$ cat src/rtl/obi_to_apb_pkg.sv
// Shared types and constants for the OBI-to-APB4 bridge.
package obi_to_apb_pkg;

  typedef enum logic [1:0] {
    IDLE,
    SETUP,
    ACCESS,
    RESP
  } state_e;

  localparam logic [2:0] PPROT_DEFAULT = 3'b000;

  localparam int unsigned ADDR_WIDTH_DEFAULT = 8;
  localparam int unsigned DATA_WIDTH_DEFAULT = 32;
  localparam int unsigned ID_WIDTH_DEFAULT   = 1;

  // Latched OBI request at the default widths; the bridge declares a
  // width-parameterised twin since packages cannot take parameters.
  typedef struct packed {
    logic [ADDR_WIDTH_DEFAULT-1:0]   addr;
    logic                            we;
    logic [DATA_WIDTH_DEFAULT/8-1:0] be;
    logic [DATA_WIDTH_DEFAULT-1:0]   wdata;
    logic [ID_WIDTH_DEFAULT-1:0]     aid;
  } obi_req_t;

endpackage

$ cat src/rtl/obi_to_apb_bridge.sv
// Single-outstanding OBI subordinate to APB4 manager bridge.
// Optional ACCESS-phase timeout enabled by defining OBI_TO_APB_TIMEOUT_EN.
module obi_to_apb_bridge
  import obi_to_apb_pkg::*;
#(
  parameter int unsigned ADDR_WIDTH     = ADDR_WIDTH_DEFAULT,
  parameter int unsigned DATA_WIDTH     = DATA_WIDTH_DEFAULT,
  parameter int unsigned ID_WIDTH       = ID_WIDTH_DEFAULT,
  parameter logic [2:0]  PPROT_VAL      = PPROT_DEFAULT,
  parameter int unsigned TIMEOUT_CYCLES = 255
) (
  input  logic                    clk_i,
  input  logic                    rst_ni,
  input  logic                    obi_req_i,
  output logic                    obi_gnt_o,
  input  logic [ADDR_WIDTH-1:0]   obi_addr_i,
  input  logic                    obi_we_i,
  input  logic [DATA_WIDTH/8-1:0] obi_be_i,
  input  logic [DATA_WIDTH-1:0]   obi_wdata_i,
  input  logic [ID_WIDTH-1:0]     obi_aid_i,
  output logic                    obi_rvalid_o,
  output logic [DATA_WIDTH-1:0]   obi_rdata_o,
  output logic [ID_WIDTH-1:0]     obi_rid_o,
  output logic                    obi_err_o,
  output logic                    apb_psel_o,
  output logic                    apb_penable_o,
  output logic                    apb_pwrite_o,
  output logic [2:0]              apb_pprot_o,
  output logic [ADDR_WIDTH-1:0]   apb_paddr_o,
  output logic [DATA_WIDTH-1:0]   apb_pwdata_o,
  output logic [DATA_WIDTH/8-1:0] apb_pstrb_o,
  input  logic                    apb_pready_i,
  input  logic [DATA_WIDTH-1:0]   apb_prdata_i,
  input  logic                    apb_pslverr_i
);

  localparam int unsigned STRB_WIDTH = DATA_WIDTH / 8;

  if ((DATA_WIDTH == 0) || (DATA_WIDTH % 8 != 0)) begin : g_bad_data_width
    $error("DATA_WIDTH must be a non-zero multiple of 8");
  end
  if (TIMEOUT_CYCLES == 0) begin : g_bad_timeout
    $error("TIMEOUT_CYCLES must be at least 1");
  end

  typedef struct packed {
    logic [ADDR_WIDTH-1:0] addr;
    logic                  we;
    logic [STRB_WIDTH-1:0] be;
    logic [DATA_WIDTH-1:0] wdata;
    logic [ID_WIDTH-1:0]   aid;
  } req_t;

  state_e                state_q, state_d;
  req_t                  req_q;
  logic                  rsp_en;
  logic                  rsp_err_d;
  logic [DATA_WIDTH-1:0] rsp_rdata_d;
  logic [DATA_WIDTH-1:0] rdata_q;
  logic                  err_q;
  logic                  timeout;

`ifdef OBI_TO_APB_TIMEOUT_EN
  localparam int unsigned CNT_WIDTH = $clog2(TIMEOUT_CYCLES + 1);

  logic [CNT_WIDTH-1:0] cnt_q;

  // Fires on the last permitted ACCESS cycle that still lacks pready.
  assign timeout = (cnt_q == CNT_WIDTH'(TIMEOUT_CYCLES - 1));

  always_ff @(posedge clk_i or negedge rst_ni) begin
    if (!rst_ni) begin
      cnt_q <= '0;
    end else if (state_q == SETUP) begin
      cnt_q <= '0;
    end else if ((state_q == ACCESS) && !timeout) begin
      cnt_q <= cnt_q + 1'b1;
    end
  end
`else
  assign timeout = 1'b0;
`endif

  always_comb begin
    state_d     = state_q;
    obi_gnt_o   = 1'b0;
    rsp_en      = 1'b0;
    rsp_err_d   = 1'b0;
    rsp_rdata_d = '0;
    unique case (state_q)
      IDLE: begin
        obi_gnt_o = obi_req_i;
        if (obi_req_i) state_d = SETUP;
      end
      SETUP: state_d = ACCESS;
      ACCESS: begin
        if (apb_pready_i) begin
          state_d     = RESP;
          rsp_en      = 1'b1;
          rsp_err_d   = apb_pslverr_i;
          rsp_rdata_d = req_q.we ? '0 : apb_prdata_i;
        end else if (timeout) begin
          state_d   = RESP;
          rsp_en    = 1'b1;
          rsp_err_d = 1'b1;
        end
      end
      RESP:    state_d = IDLE;
      default: state_d = IDLE;
    endcase
  end

  always_ff @(posedge clk_i or negedge rst_ni) begin
    if (!rst_ni) state_q <= IDLE;
    else         state_q <= state_d;
  end

  always_ff @(posedge clk_i or negedge rst_ni) begin
    if (!rst_ni) begin
      req_q <= '0;
    end else if ((state_q == IDLE) && obi_req_i) begin
      req_q.addr  <= obi_addr_i;
      req_q.we    <= obi_we_i;
      req_q.be    <= obi_be_i;
      req_q.wdata <= obi_wdata_i;
      req_q.aid   <= obi_aid_i;
    end
  end

  always_ff @(posedge clk_i or negedge rst_ni) begin
    if (!rst_ni) begin
      rdata_q <= '0;
      err_q   <= 1'b0;
    end else if (rsp_en) begin
      rdata_q <= rsp_rdata_d;
      err_q   <= rsp_err_d;
    end
  end

  // APB outputs decode only from flops, never from OBI inputs.
  assign apb_psel_o    = (state_q == SETUP) || (state_q == ACCESS);
  assign apb_penable_o = (state_q == ACCESS);
  assign apb_pwrite_o  = req_q.we;
  assign apb_pprot_o   = PPROT_VAL;
  assign apb_paddr_o   = req_q.addr;
  assign apb_pwdata_o  = req_q.wdata;
  assign apb_pstrb_o   = req_q.we ? req_q.be : '0;

  assign obi_rvalid_o = (state_q == RESP);
  assign obi_rdata_o  = rdata_q;
  assign obi_rid_o    = req_q.aid;
  assign obi_err_o    = err_q;

endmodule

$ cat config.mk
export PLATFORM = ihp-sg13g2
export DESIGN_NAME = obi_to_apb_bridge
export DESIGN_NICKNAME = d
export VERILOG_FILES = /design/src/rtl/obi_to_apb_pkg.sv /design/src/rtl/obi_to_apb_bridge.sv
export SDC_FILE = /design/constraint.sdc
export NUM_CORES = 1
export LEC_CHECK = 0
export ABC_AREA = 1
export CAP_MARGIN = 20
export CELL_PAD_IN_SITES_DETAIL_PLACEMENT = 0
export CELL_PAD_IN_SITES_GLOBAL_PLACEMENT = 1
export CORE_MARGIN = 24
export CORE_UTILIZATION = 42
export DETAILED_ROUTE_END_ITERATION = 10
export DONT_BUFFER_PORTS = 1
export GPL_TIMING_DRIVEN = 1
export HOLD_SLACK_MARGIN = 0.05
export PLACE_DENSITY_LB_ADDON = 0.12
export SYNTH_ARGS = -nofsm -noshare
export SYNTH_HDL_FRONTEND = slang
export SYNTH_SLANG_ARGS = --single-unit
$ cat constraint.sdc
create_clock -name clk_i -period 2.5 [get_ports clk_i]
set_clock_uncertainty 0.2 [all_clocks]
set_input_delay 0.5 -clock clk_i [delete_from_list [all_inputs] [get_ports clk_i]]
set_output_delay 0.5 -clock clk_i [all_outputs]
set_load 0.02 [all_outputs]
Word level (Yosys, flattened, before mapping)
Cells that the tools add are included.
{"block": "classes", "bitwise": 0, "reduce_logical": 4, "n_eq_ne": 5, "shifts": 0, "n_mux": 12, "magnitude_cmp": 0, "n_mul": 0, "div": 0, "add_sub_neg": 0}
{"cell": "32-bit 2-to-1 mux", "count": 3}
{"cell": "2-bit one-hot mux with 4 select lines", "count": 1}
{"cell": "1-bit 2-to-1 mux", "count": 5}
{"cell": "2-bit equality test (second input constant)", "count": 2}
{"cell": "2-bit 2-to-1 mux", "count": 2}
{"cell": "4-bit 2-to-1 mux", "count": 1}
{"cell": "2-bit by 1-bit equality test with 1-bit output (second input constant)", "count": 1}
{"cell": "2-bit zero test", "count": 1}
{"cell": "2-bit by 1-bit != test with 1-bit output (second input constant)", "count": 1}
{"cell": "2-bit != test (second input constant)", "count": 1}
{"cell": "2-bit AND reduction", "count": 1}
{"cell": "1-bit logical AND", "count": 1}
{"cell": "1-bit logical OR", "count": 1}
{"block": "totals", "output_inout_bits": 86, "mem_bits_ro": 0, "reg_bits": 81, "n_memories": 0, "latchBits": 0, "wordCells": 29, "ramBits": 0}

Logic depth before layout (Yosys ltp)
Gate-level depths: netlist of the first run.
{"block": "logic_depth", "depth_word": 3, "mapped_depth": 7, "ltp_nobuf": 5}

Least setup slack after synthesis of the first run
Ideal clock, no wire load.
{"block": "synth_timing", "path_kind": "input port to output port", "start": "in obi_req_i", "end": "out obi_gnt_o", "slack_ns": 0.976, "path_buffers": 2, "cell_stages": 4, "t_arrival_ns": 0.824, "cell_sequence": "nand2_2 > buf_4 > buf_8 > inv_1"}
{"block": "synth_between", "elab_chain_cells": 1}
{"item": "from (decl)", "line_no": "obi_to_apb_bridge.sv:14", "source": "input logic obi_req_i,"}
{"item": "1-bit 2-to-1 mux", "line_no": "obi_to_apb_bridge.sv:90", "source": "unique case (state_q)"}
{"item": "to (decl)", "line_no": "obi_to_apb_bridge.sv:15", "source": "output logic obi_gnt_o,"}
No other way between the ends.

Worst setup path after layout of the first run
{"block": "layout_timing", "start": "reg state_q[1]", "end": "reg req_q (netlist bit apb_paddr_o[0])"}
{"block": "layout_between", "elab_chain_cells": 2}
{"item": "from (decl)", "line_no": "obi_to_apb_bridge.sv:54", "source": "state_e state_q, state_d;"}
{"item": "from (signal assigned)", "line_no": "obi_to_apb_bridge.sv:115", "source": "else state_q <= state_d;"}
{"item": "2-bit zero test", "line_no": "obi_to_apb_bridge.sv:121", "source": "end else if ((state_q == IDLE) && obi_req_i) begin"}
{"item": "1-bit logical AND", "line_no": "obi_to_apb_bridge.sv:121"}
{"item": "to (decl)", "line_no": "obi_to_apb_bridge.sv:55", "source": "req_t req_q;"}
No other way between the ends.
A chain may end at the register's enable or synchronous reset.

==> metrics.txt, run 1 <==
Die Span Y=roughly 180 microns; unrepaired setup endpoints after global routing=no; grt total ovfl=0; commonest cells in the synthesized netlist=189 x nand2_1, 81 x dfrbpq_1, 47 x nand3_1; Longest Clk Path Bufs=2; Metal4 routed WL=23 microns; area occupied by multi-input gates=2250 sq um; Buf+Inv Stages, Crit Path=4; Slew Limit Fails=0; antenna violations before repair=0; Final min period=1920 ps; fin crit share=between 70 and 80%; hold_buf cts=1; drt via density=5.69; most common cell in the netlist=nand2_1; Worst path max stage delay=410 ps; Data required, critical path=2520 ps; max-fanout violation count=1; post_cts resized=0; CTS tree=built; Synth area leader=dfrbpq_1; first-pass iteration count of the detailed router=4; Fin. Hold Viols=0; die area=31400 sq um; number of library cell types mapped by synthesis=14; WP data arrival=1940 ps; Worst Max-Slew Pin Slew=274 ps; CP Class=reg2reg; prevailing post-synth register cell=dfrbpq_1; Routed Antenna Nets=0; Setup crit end kind=flop; number of remaining DRC errors=0; vias in the first global route=2750; drt total wl=15.2 mm; 1st-iter DRT viols=85; syn_area_per_cell=15.8 sq um; Max IR drop VDD=approximately 15 mV; worst min path class=in2async; Pwr Density=646 nW/um^2; top cells by area, synth=dfrbpq_1 57%, nand2_1 20%, nand3_1 6.1%, buf_1 4.5%, nor2b_1 4.3%; outcome=finished, violations left; slowest CP cell=dlygate4sd3_1; Port Buf Inserts=0; reg2reg setup slack=580 ps; Yosys warning count=1; Register Area=3970 sq um; worst slack, placed=920 ps; cts bufs inserted=17; clock latency on the worst-skew pair=330 ps; share of post-route cells with drive strength above 1=6.29%; via count=2625; tap cells=0; Achievable Freq=0.521 GHz; core area=about 16000 sq um; Max Fanout on Critical Path=8; pin count of the biggest net entering global routing=82; flops & latches, synth=81; Synth-to-Final Area Change=5.89%; Pleak=576 nW; share of the synthesized area in the top cell type=56.7%; root buffer cell=buf_4; min setup slack post-route=between 500 and 600 ps; ant diodes=0; max cap viols=0; first-pass GRT wire length=21.4 mm; io pins=169; crit start category=flop; die width=around 180 microns; Post-Synthesis Cells=roughly 440; Clock H-tree levels=4; Slew HR=89.1%; sequential share of the synthesized area=56.7%; family with the most delay on the worst path=buffers and inverters; # nets final=~530; # rows=33; Most common cell on crit path=buf_1; total negative setup slack=0 ps; Synth Cell Area=between 6000 and 7000 sq um; Starting Density=43.6%; GRT Total Usage=about 6.4%; RePlAce Congestion=0.554; Metal3 WL=7.24 mm; clk sinks=just over 80; DR WL/cell=around 33 microns; postcts setup bufs=0; post-detail-place hpwl=between 10 and 15 mm; CP Cell Sequence=nor2_2 > buf_1 > buf_1 > buf_1 > nand3_1 > dlygate4sd3_1 > nand2_1; FILL cells=between 900 and 1000; # setup viols final=0; Worst-path clk slew=30 ps; Metal2 WL=around 8.0 mm; violated checks=max-fanout violations
area by class of cell:
class                      count  share of cell area, %
sequential                    81                   53.6
multi-input combinational    282                   30.3
timing repair buffer          55                   8.82
clock buffer                  17                   5.29
clock inverter                15                   1.10
inverter                       8                  0.612
tie                            3                  0.294
worst reg2reg max path, stage by stage, from the launching register on:
cell and delay (ps):
dfrbpq_1 250, nor2_2 180, buf_1 220, buf_1 200, buf_1 200, nand3_1 110, dlygate4sd3_1 410, nand2_1 40
report_power, final:
part	internal, mW	switching (mW)	total (mW)
Sequential	2.55	0.581	3.13
Combinational	0.312	0.489	0.801
Clock	0.500	0.354	0.855
Total	3.36	1.42	4.79
routing by layer:
| metal | vias up | part of all wire (%) | track usage (%) |
|---|---|---|---|
| Metal1 | 1407 | - | - |
| Metal2 | 1210 | 52 | 15.2 |
| Metal3 | 8 | 47 | 11.0 |
| Metal4 | 0 | 0.15 | 0 |
| Metal5 | - | 0 | 0 |
sequential cells by signal, indices dropped and copies added (netlist names):
signal        cells
apb_paddr_o       8
obi_rdata_o      32
obi_rid_o         1
state_q           2
obi_err_o         1
apb_pwdata_o     32
apb_pwrite_o      1
req_q             4
final timing paths:
path	from	end	depth (start not counted)
max	state_q[1]	apb_paddr_o[0]	7
min	rst_ni	apb_paddr_o[0]	0
max in group asynchronous	rst_ni	apb_paddr_o[1]	1
max reg2reg	state_q[1]	apb_paddr_o[0]	7
min in group clk_i	obi_req_i	apb_paddr_o[1]	2
min reg2reg	req_q[35]	req_q[35]	2
per-stage QoR:
step / cells / instance area, sq um / hold slack (ps) / power, mW / utilization [%]
finish: 461 / 7410 / 74.4 / 4.79 / 46.2
global route: 461 / 7410 / 51.8 / 5.08 / 46.2
CTS: 434 / 6970 / 51.4 / 4.83 / 43.4
detailed placement: 401 / 6480 / 79.9 / 3.96 / 40.4
global placement: 401 / 6480 / 76.7 / 3.94 / 40.4
floorplan: 444 / 7010 / 62.6 / 3.88 / -
cell usage in the layout (no fill, tap or decap), drive strengths merged:
cell         instances
xor2                 2
nor2b               33
buf                 44
nand2              199
dfrbpq              81
tielo                3
inv                 23
dlygate4sd3         28
nor2                 1
nand3               47
cells by family (layout without fill, tap and decap cells):
group | Yosys count | in the layout | synth area share, %
flip-flops | 81 | 81 | 56.7
AND/OR/NAND/NOR | 280 | 280 | 31.7
buffers and inverters | 78 | 95 | 11.1
XOR/XNOR | 2 | 2 | 0.415
other | 1 | 3 | 0.104
(Power assumes the default switching activity.)
==> run 2, diff against run 1 <==
==> constraint.sdc (replaced) <==
create_clock -name clk_i -period 1.7 [get_ports clk_i]
set_clock_uncertainty 0.2 [all_clocks]
set_input_delay 0.34 -clock clk_i [delete_from_list [all_inputs] [get_ports clk_i]]
set_output_delay 0.34 -clock clk_i [all_outputs]
set_load 0.02 [all_outputs]
==> metrics.txt, run 2 (synthesis gave the netlist of run 1 again) <==
Pwr Density=812 nW/um^2 (+26%); via count=3093 (+18%); # rows=33 (unchanged); switching fraction of total power=29.3% (-0.45 points); Layout Utilization=56.7% (+11 points); io pins=169 (unchanged); Synth-to-Final Area Change=30.1%; Slew HR=89.3% (+0.25 points); Data required, critical path=1710 ps (-810 ps); fin crit share=92.2% (+15 points); Die Span Y=177 microns (unchanged); first-pass iteration count of the detailed router=4 (unchanged); most common cell after layout, fill and taps aside=nand2_1; Max Fanout on Critical Path=8 (unchanged); max-fanout violation count=1 (unchanged); Comb pwr share=20.6% (+3.9 points); die area=31400 sq um (unchanged); Routed Antenna Nets=0 (unchanged); crit start category=flop; RePlAce Congestion=0.553 (-0.23%); core area=16000 sq um (unchanged); GRT Total Usage=7.23% (+0.78 points); grt total ovfl=0 (unchanged); clock latency on the worst-skew pair=330 ps (about the same); min setup slack post-route=133 ps (-449 ps); sequential share of power=62.5% (-2.9 points); worst min path class=in2async; first-pass GRT wire length=24.4 mm (+14%); most frequent cells in the layout=189 x nand2_1, 128 x dlygate4sd3_1, 81 x dfrbpq_1; # setup viols final=0 (unchanged); drt via density=5.46 (-4.0%); clock power share=17.0% (-0.8 points); Final min period=1570 ps (-351 ps); worst reg2reg path startpoint=state_q[1]; Worst Max-Slew Pin Slew=267 ps (-6.37 ps); Net Switching=2.16 mW (+52%); DR WL/cell=30.0 microns (-9.3%); max cap viols=0 (unchanged); Pleak=510 nW (-11%); Clock H-tree levels=4 (unchanged); drt total wl=17.0 mm (+11%); Setup crit end kind=flop; Starting Density=43.6% (unchanged); CP Class=reg2reg; root buffer cell=buf_4; pin count of the biggest net entering global routing=82 (unchanged); # nets final=636 (+20%); unrepaired setup endpoints after global routing=no; total negative setup slack=0 ps (unchanged); die width=177 microns (unchanged); clk sinks=81 (unchanged); CTS tree=built; vias in the first global route=3199 (+16%); share of post-route cells with drive strength above 1=6.89% (+0.60 points); violated checks=negative hold slack, max-fanout violations; Worst-path clk slew=30 ps (about the same); cts bufs inserted=17 (unchanged); postcts setup bufs=0 (unchanged); Max IR drop VDD=13.9 mV (-8.8%); Internal Power=5.23 mW (+55%); Slew Limit Fails=0 (unchanged); Achievable Freq=0.638 GHz (+22%); 1st-iter DRT viols=123 (+45%); Hold WS=-86.8 ps (-161 ps); worst slack, placed=393 ps (-527 ps); Longest Clk Path Bufs=2 (unchanged); post-detail-place hpwl=11.7 mm (+0.90%); tap cells=0 (unchanged); ant diodes=0 (unchanged); Fin. Hold Viols=81 (+81); WP data arrival=1580 ps (-360 ps); CP Launch Point=state_q[1]; number of remaining DRC errors=0 (unchanged); Port Buf Inserts=0 (unchanged); outcome=finished, violations left; antenna violations before repair=0 (unchanged)
## run 2: critical path: stages, from the launching register on
cell and delay, ps:
dfrbpq_1 240, nor2_2 110, buf_1 190, buf_1 180
nand3_1 90, dlygate4sd3_1 400, nand2_1 40
## run 2: final cells by class
class / count / area (sq um)
inverters: 8 / 45.4
repair buffers: 160 / 2340
fillers: 848 / 6940
clock inverters: 15 / 81.6
flip-flops and latches: 81 / 3970
clock buffers: 17 / 392
tie cells: 3 / 21.8
multi-input cells: 282 / 2250
## run 2: worst paths after layout
check | endpoint | slack (ps) | depth (start not counted)
worst max-delay path | apb_pwdata_o[16] | 130 | 6
worst min-delay path | apb_paddr_o[1] | -90 | 0
worst max register to register | apb_pwdata_o[16] | 130 | 6
worst min register to register | req_q[33] | 90 | 2
max in group asynchronous | obi_rdata_o[31] | 1320 | 0
min in group clk_i | apb_paddr_o[7] | 30 | 3
## run 2: timing repair
item	CTS	global route
hold buffers	101	27
resized for setup	0	5
endpoints found under the setup margin	0	29
hold endpoints to repair	161	108
## run 2: through the flow
| step | instances | hold slack (ps) | power [mW] | instance area (sq um) |
|---|---|---|---|---|
| after detailed placement | 406 | 78.5 | 5.86 | 6530 |
| after floorplan | 444 | 62.6 | 5.71 | 7010 |
| after CTS | 539 | -74.1 | 7.42 | 8650 |
| after global routing | 566 | -96.0 | 7.84 | 9100 |
| after global placement | 406 | 75.9 | 5.84 | 6530 |
| final | 566 | -86.8 | 7.39 | 9100 |
## run 2: metal layers
| layer | routed length (microns) | track usage, % |
|---|---|---|
| Metal5 | 0 | 0 |
| Metal4 | 291 | 0 |
| Metal2 | 9060 | 18.0 |
| Metal3 | 7620 | 11.6 |
## run 2: power groups by stage
| stage | registers [mW] | clock network (mW) | logic (mW) |
|---|---|---|---|
| CTS | 4.67 | 1.30 | 1.45 |
| global placement | 4.69 | 0 | 1.14 |
| finish | 4.62 | 1.26 | 1.52 |
| floorplan | 4.17 | 0 | 1.54 |
| detailed placement | 4.69 | 0 | 1.17 |
| global route | 4.73 | 1.38 | 1.74 |
==> run 3, diff against run 2 <==
==> constraint.sdc (replaced) <==
create_clock -name clk_i -period 1.7 [get_ports clk_i]
set_clock_uncertainty 0.2 [all_clocks]
set_input_delay 0.255 -clock clk_i [delete_from_list [all_inputs] [get_ports clk_i]]
set_output_delay 0.255 -clock clk_i [all_outputs]
set_load 0.02 [all_outputs]
==> metrics.txt, run 3 (synthesis gave the netlist of run 1 again) <==
Port Buf Inserts=0 (unchanged); number of remaining DRC errors=0 (unchanged); grt total ovfl=0 (unchanged); core area=16000 sq um (unchanged); Fin. Hold Viols=81 (unchanged); DR WL/cell=30.3 microns (+1.1%); antenna violations before repair=0 (unchanged); Pwr Density=818 nW/um^2 (+0.69%); drt total wl=17.3 mm (+2.0%); share of post-route cells with drive strength above 1=6.48% (-0.41 points); tap cells=0 (unchanged); most common cell after layout, fill and taps aside=nand2_1; CP Class=reg2reg; crit start category=flop; violated checks=negative hold slack, max-fanout violations; first-pass iteration count of the detailed router=4 (unchanged); fin crit share=94.9% (+2.8 points); Worst Max-Slew Pin Slew=389 ps (+122 ps); io pins=169 (unchanged); first-pass GRT wire length=24.6 mm (+0.79%); FILL cells=831 (-2.0%); WP data arrival=1630 ps (+50 ps); Achievable Freq=0.620 GHz (-2.9%); Slew HR=84.5% (-4.9 points); Routed Antenna Nets=0 (unchanged); Die Span Y=177 microns (unchanged); via count=3086 (-0.23%); Clock H-tree levels=4 (unchanged); RePlAce Congestion=0.554 (+0.13%); CTS tree=built; clock latency on the worst-skew pair=330 ps (about the same); Final Non-Filler Cells=571 (+0.88%); 1st-iter DRT viols=132 (+7.3%); Synth-to-Final Area Change=31.0%; Data required, critical path=1720 ps (about the same); max cap viols=0 (unchanged); Max Fanout on Critical Path=8 (unchanged); # rows=33 (unchanged); clk sinks=81 (unchanged); worst slack, placed=392 ps (-1.40 ps); post-detail-place hpwl=11.7 mm (+0.68%); Max IR drop VDD=7.19 mV (-48%); GRT Total Usage=7.32% (+0.089 points); outcome=finished, violations left; die width=177 microns (unchanged); Worst-path clk slew=40 ps (about the same); Starting Density=43.6% (unchanged); Slew Limit Fails=0 (unchanged); total negative setup slack=0 ps (unchanged); # setup viols final=0 (unchanged); # nets final=641 (+0.79%); pin count of the biggest net entering global routing=82 (unchanged); Layout Utilization=57.1% (+0.38 points); vias in the first global route=3139 (-1.9%); Pleak=508 nW (-0.42%); Hold WS=-176 ps (-89.1 ps); max-fanout violation count=1 (unchanged); Placed Cells=405 (-0.25%); Longest Clk Path Bufs=2 (unchanged); root buffer cell=buf_4; ant diodes=0 (unchanged); min setup slack post-route=86.3 ps (-46.8 ps); Final min period=1610 ps (+46.8 ps); Setup crit end kind=flop; die area=31400 sq um (unchanged); worst min path class=in2async; most frequent cells in the layout=189 x nand2_1, 132 x dlygate4sd3_1, 81 x dfrbpq_1; cts bufs inserted=17 (unchanged); drt via density=5.40 (-1.1%)
[run 3: stage by stage]
step	instance area (sq um)	total power, mW
2_1_floorplan	7010	5.71
3_3_place_gp	6510	5.82
3_5_place_dp	6510	5.85
4_1_cts	8650	7.48
5_1_grt	9160	7.93
6_report	9160	7.49
[run 3: final cells by class]
class                   count  area (sq um)  area share [%]
inverters                   8          45.4           0.495
clock inverters            15          81.6           0.891
repair buffers            165          2410            26.3
clock buffers              17           392            4.28
flip-flops and latches     81          3970            43.3
tie cells                   3          21.8           0.238
multi-input cells         282          2250            24.5
[run 3: final timing paths]
kind	from	end	slack (ps)	depth (start not counted)
worst min-delay path	rst_ni	apb_paddr_o[1]	-180	0
min in group clk_i	apb_pready_i	obi_rdata_o[11]	60	3
worst max-delay path	state_q[1]	apb_pwdata_o[31]	90	6
worst max register to register	state_q[1]	apb_pwdata_o[31]	90	6
worst min register to register	req_q[33]	req_q[33]	90	2
max in group asynchronous	rst_ni	apb_pwdata_o[19]	1430	0
[run 3: power breakdown]
part | switching [mW] | total (mW) | internal (mW)
Sequential | 0.870 | 4.62 | 3.75
Clock | 0.530 | 1.27 | 0.736
Combinational | 0.792 | 1.60 | 0.810
[run 3: layer usage]
layer,wire [microns],vias to the layer above,part of all wire (%),global-route usage (%)
Metal1,-,1629,-,-
Metal2,9380,1430,54,18.3
Metal3,7750,27,45,11.7
Metal4,182,0,1.1,0
Metal5,0,-,0,0
[run 3: critical path: stages, from the launching register on]
cell and delay [ps]:
dfrbpq_1 240, nor2_2 120, buf_1 200, buf_2 180, nand3_1 100, dlygate4sd3_1 410
nand2_1 40
[run 3: repair_timing]
item                       CTS  global route
hold buffers               102            30
setup endpoints to repair    0            23
hold endpoints to repair   161           107
gates resized for setup      0             4
setup buffers                0             2
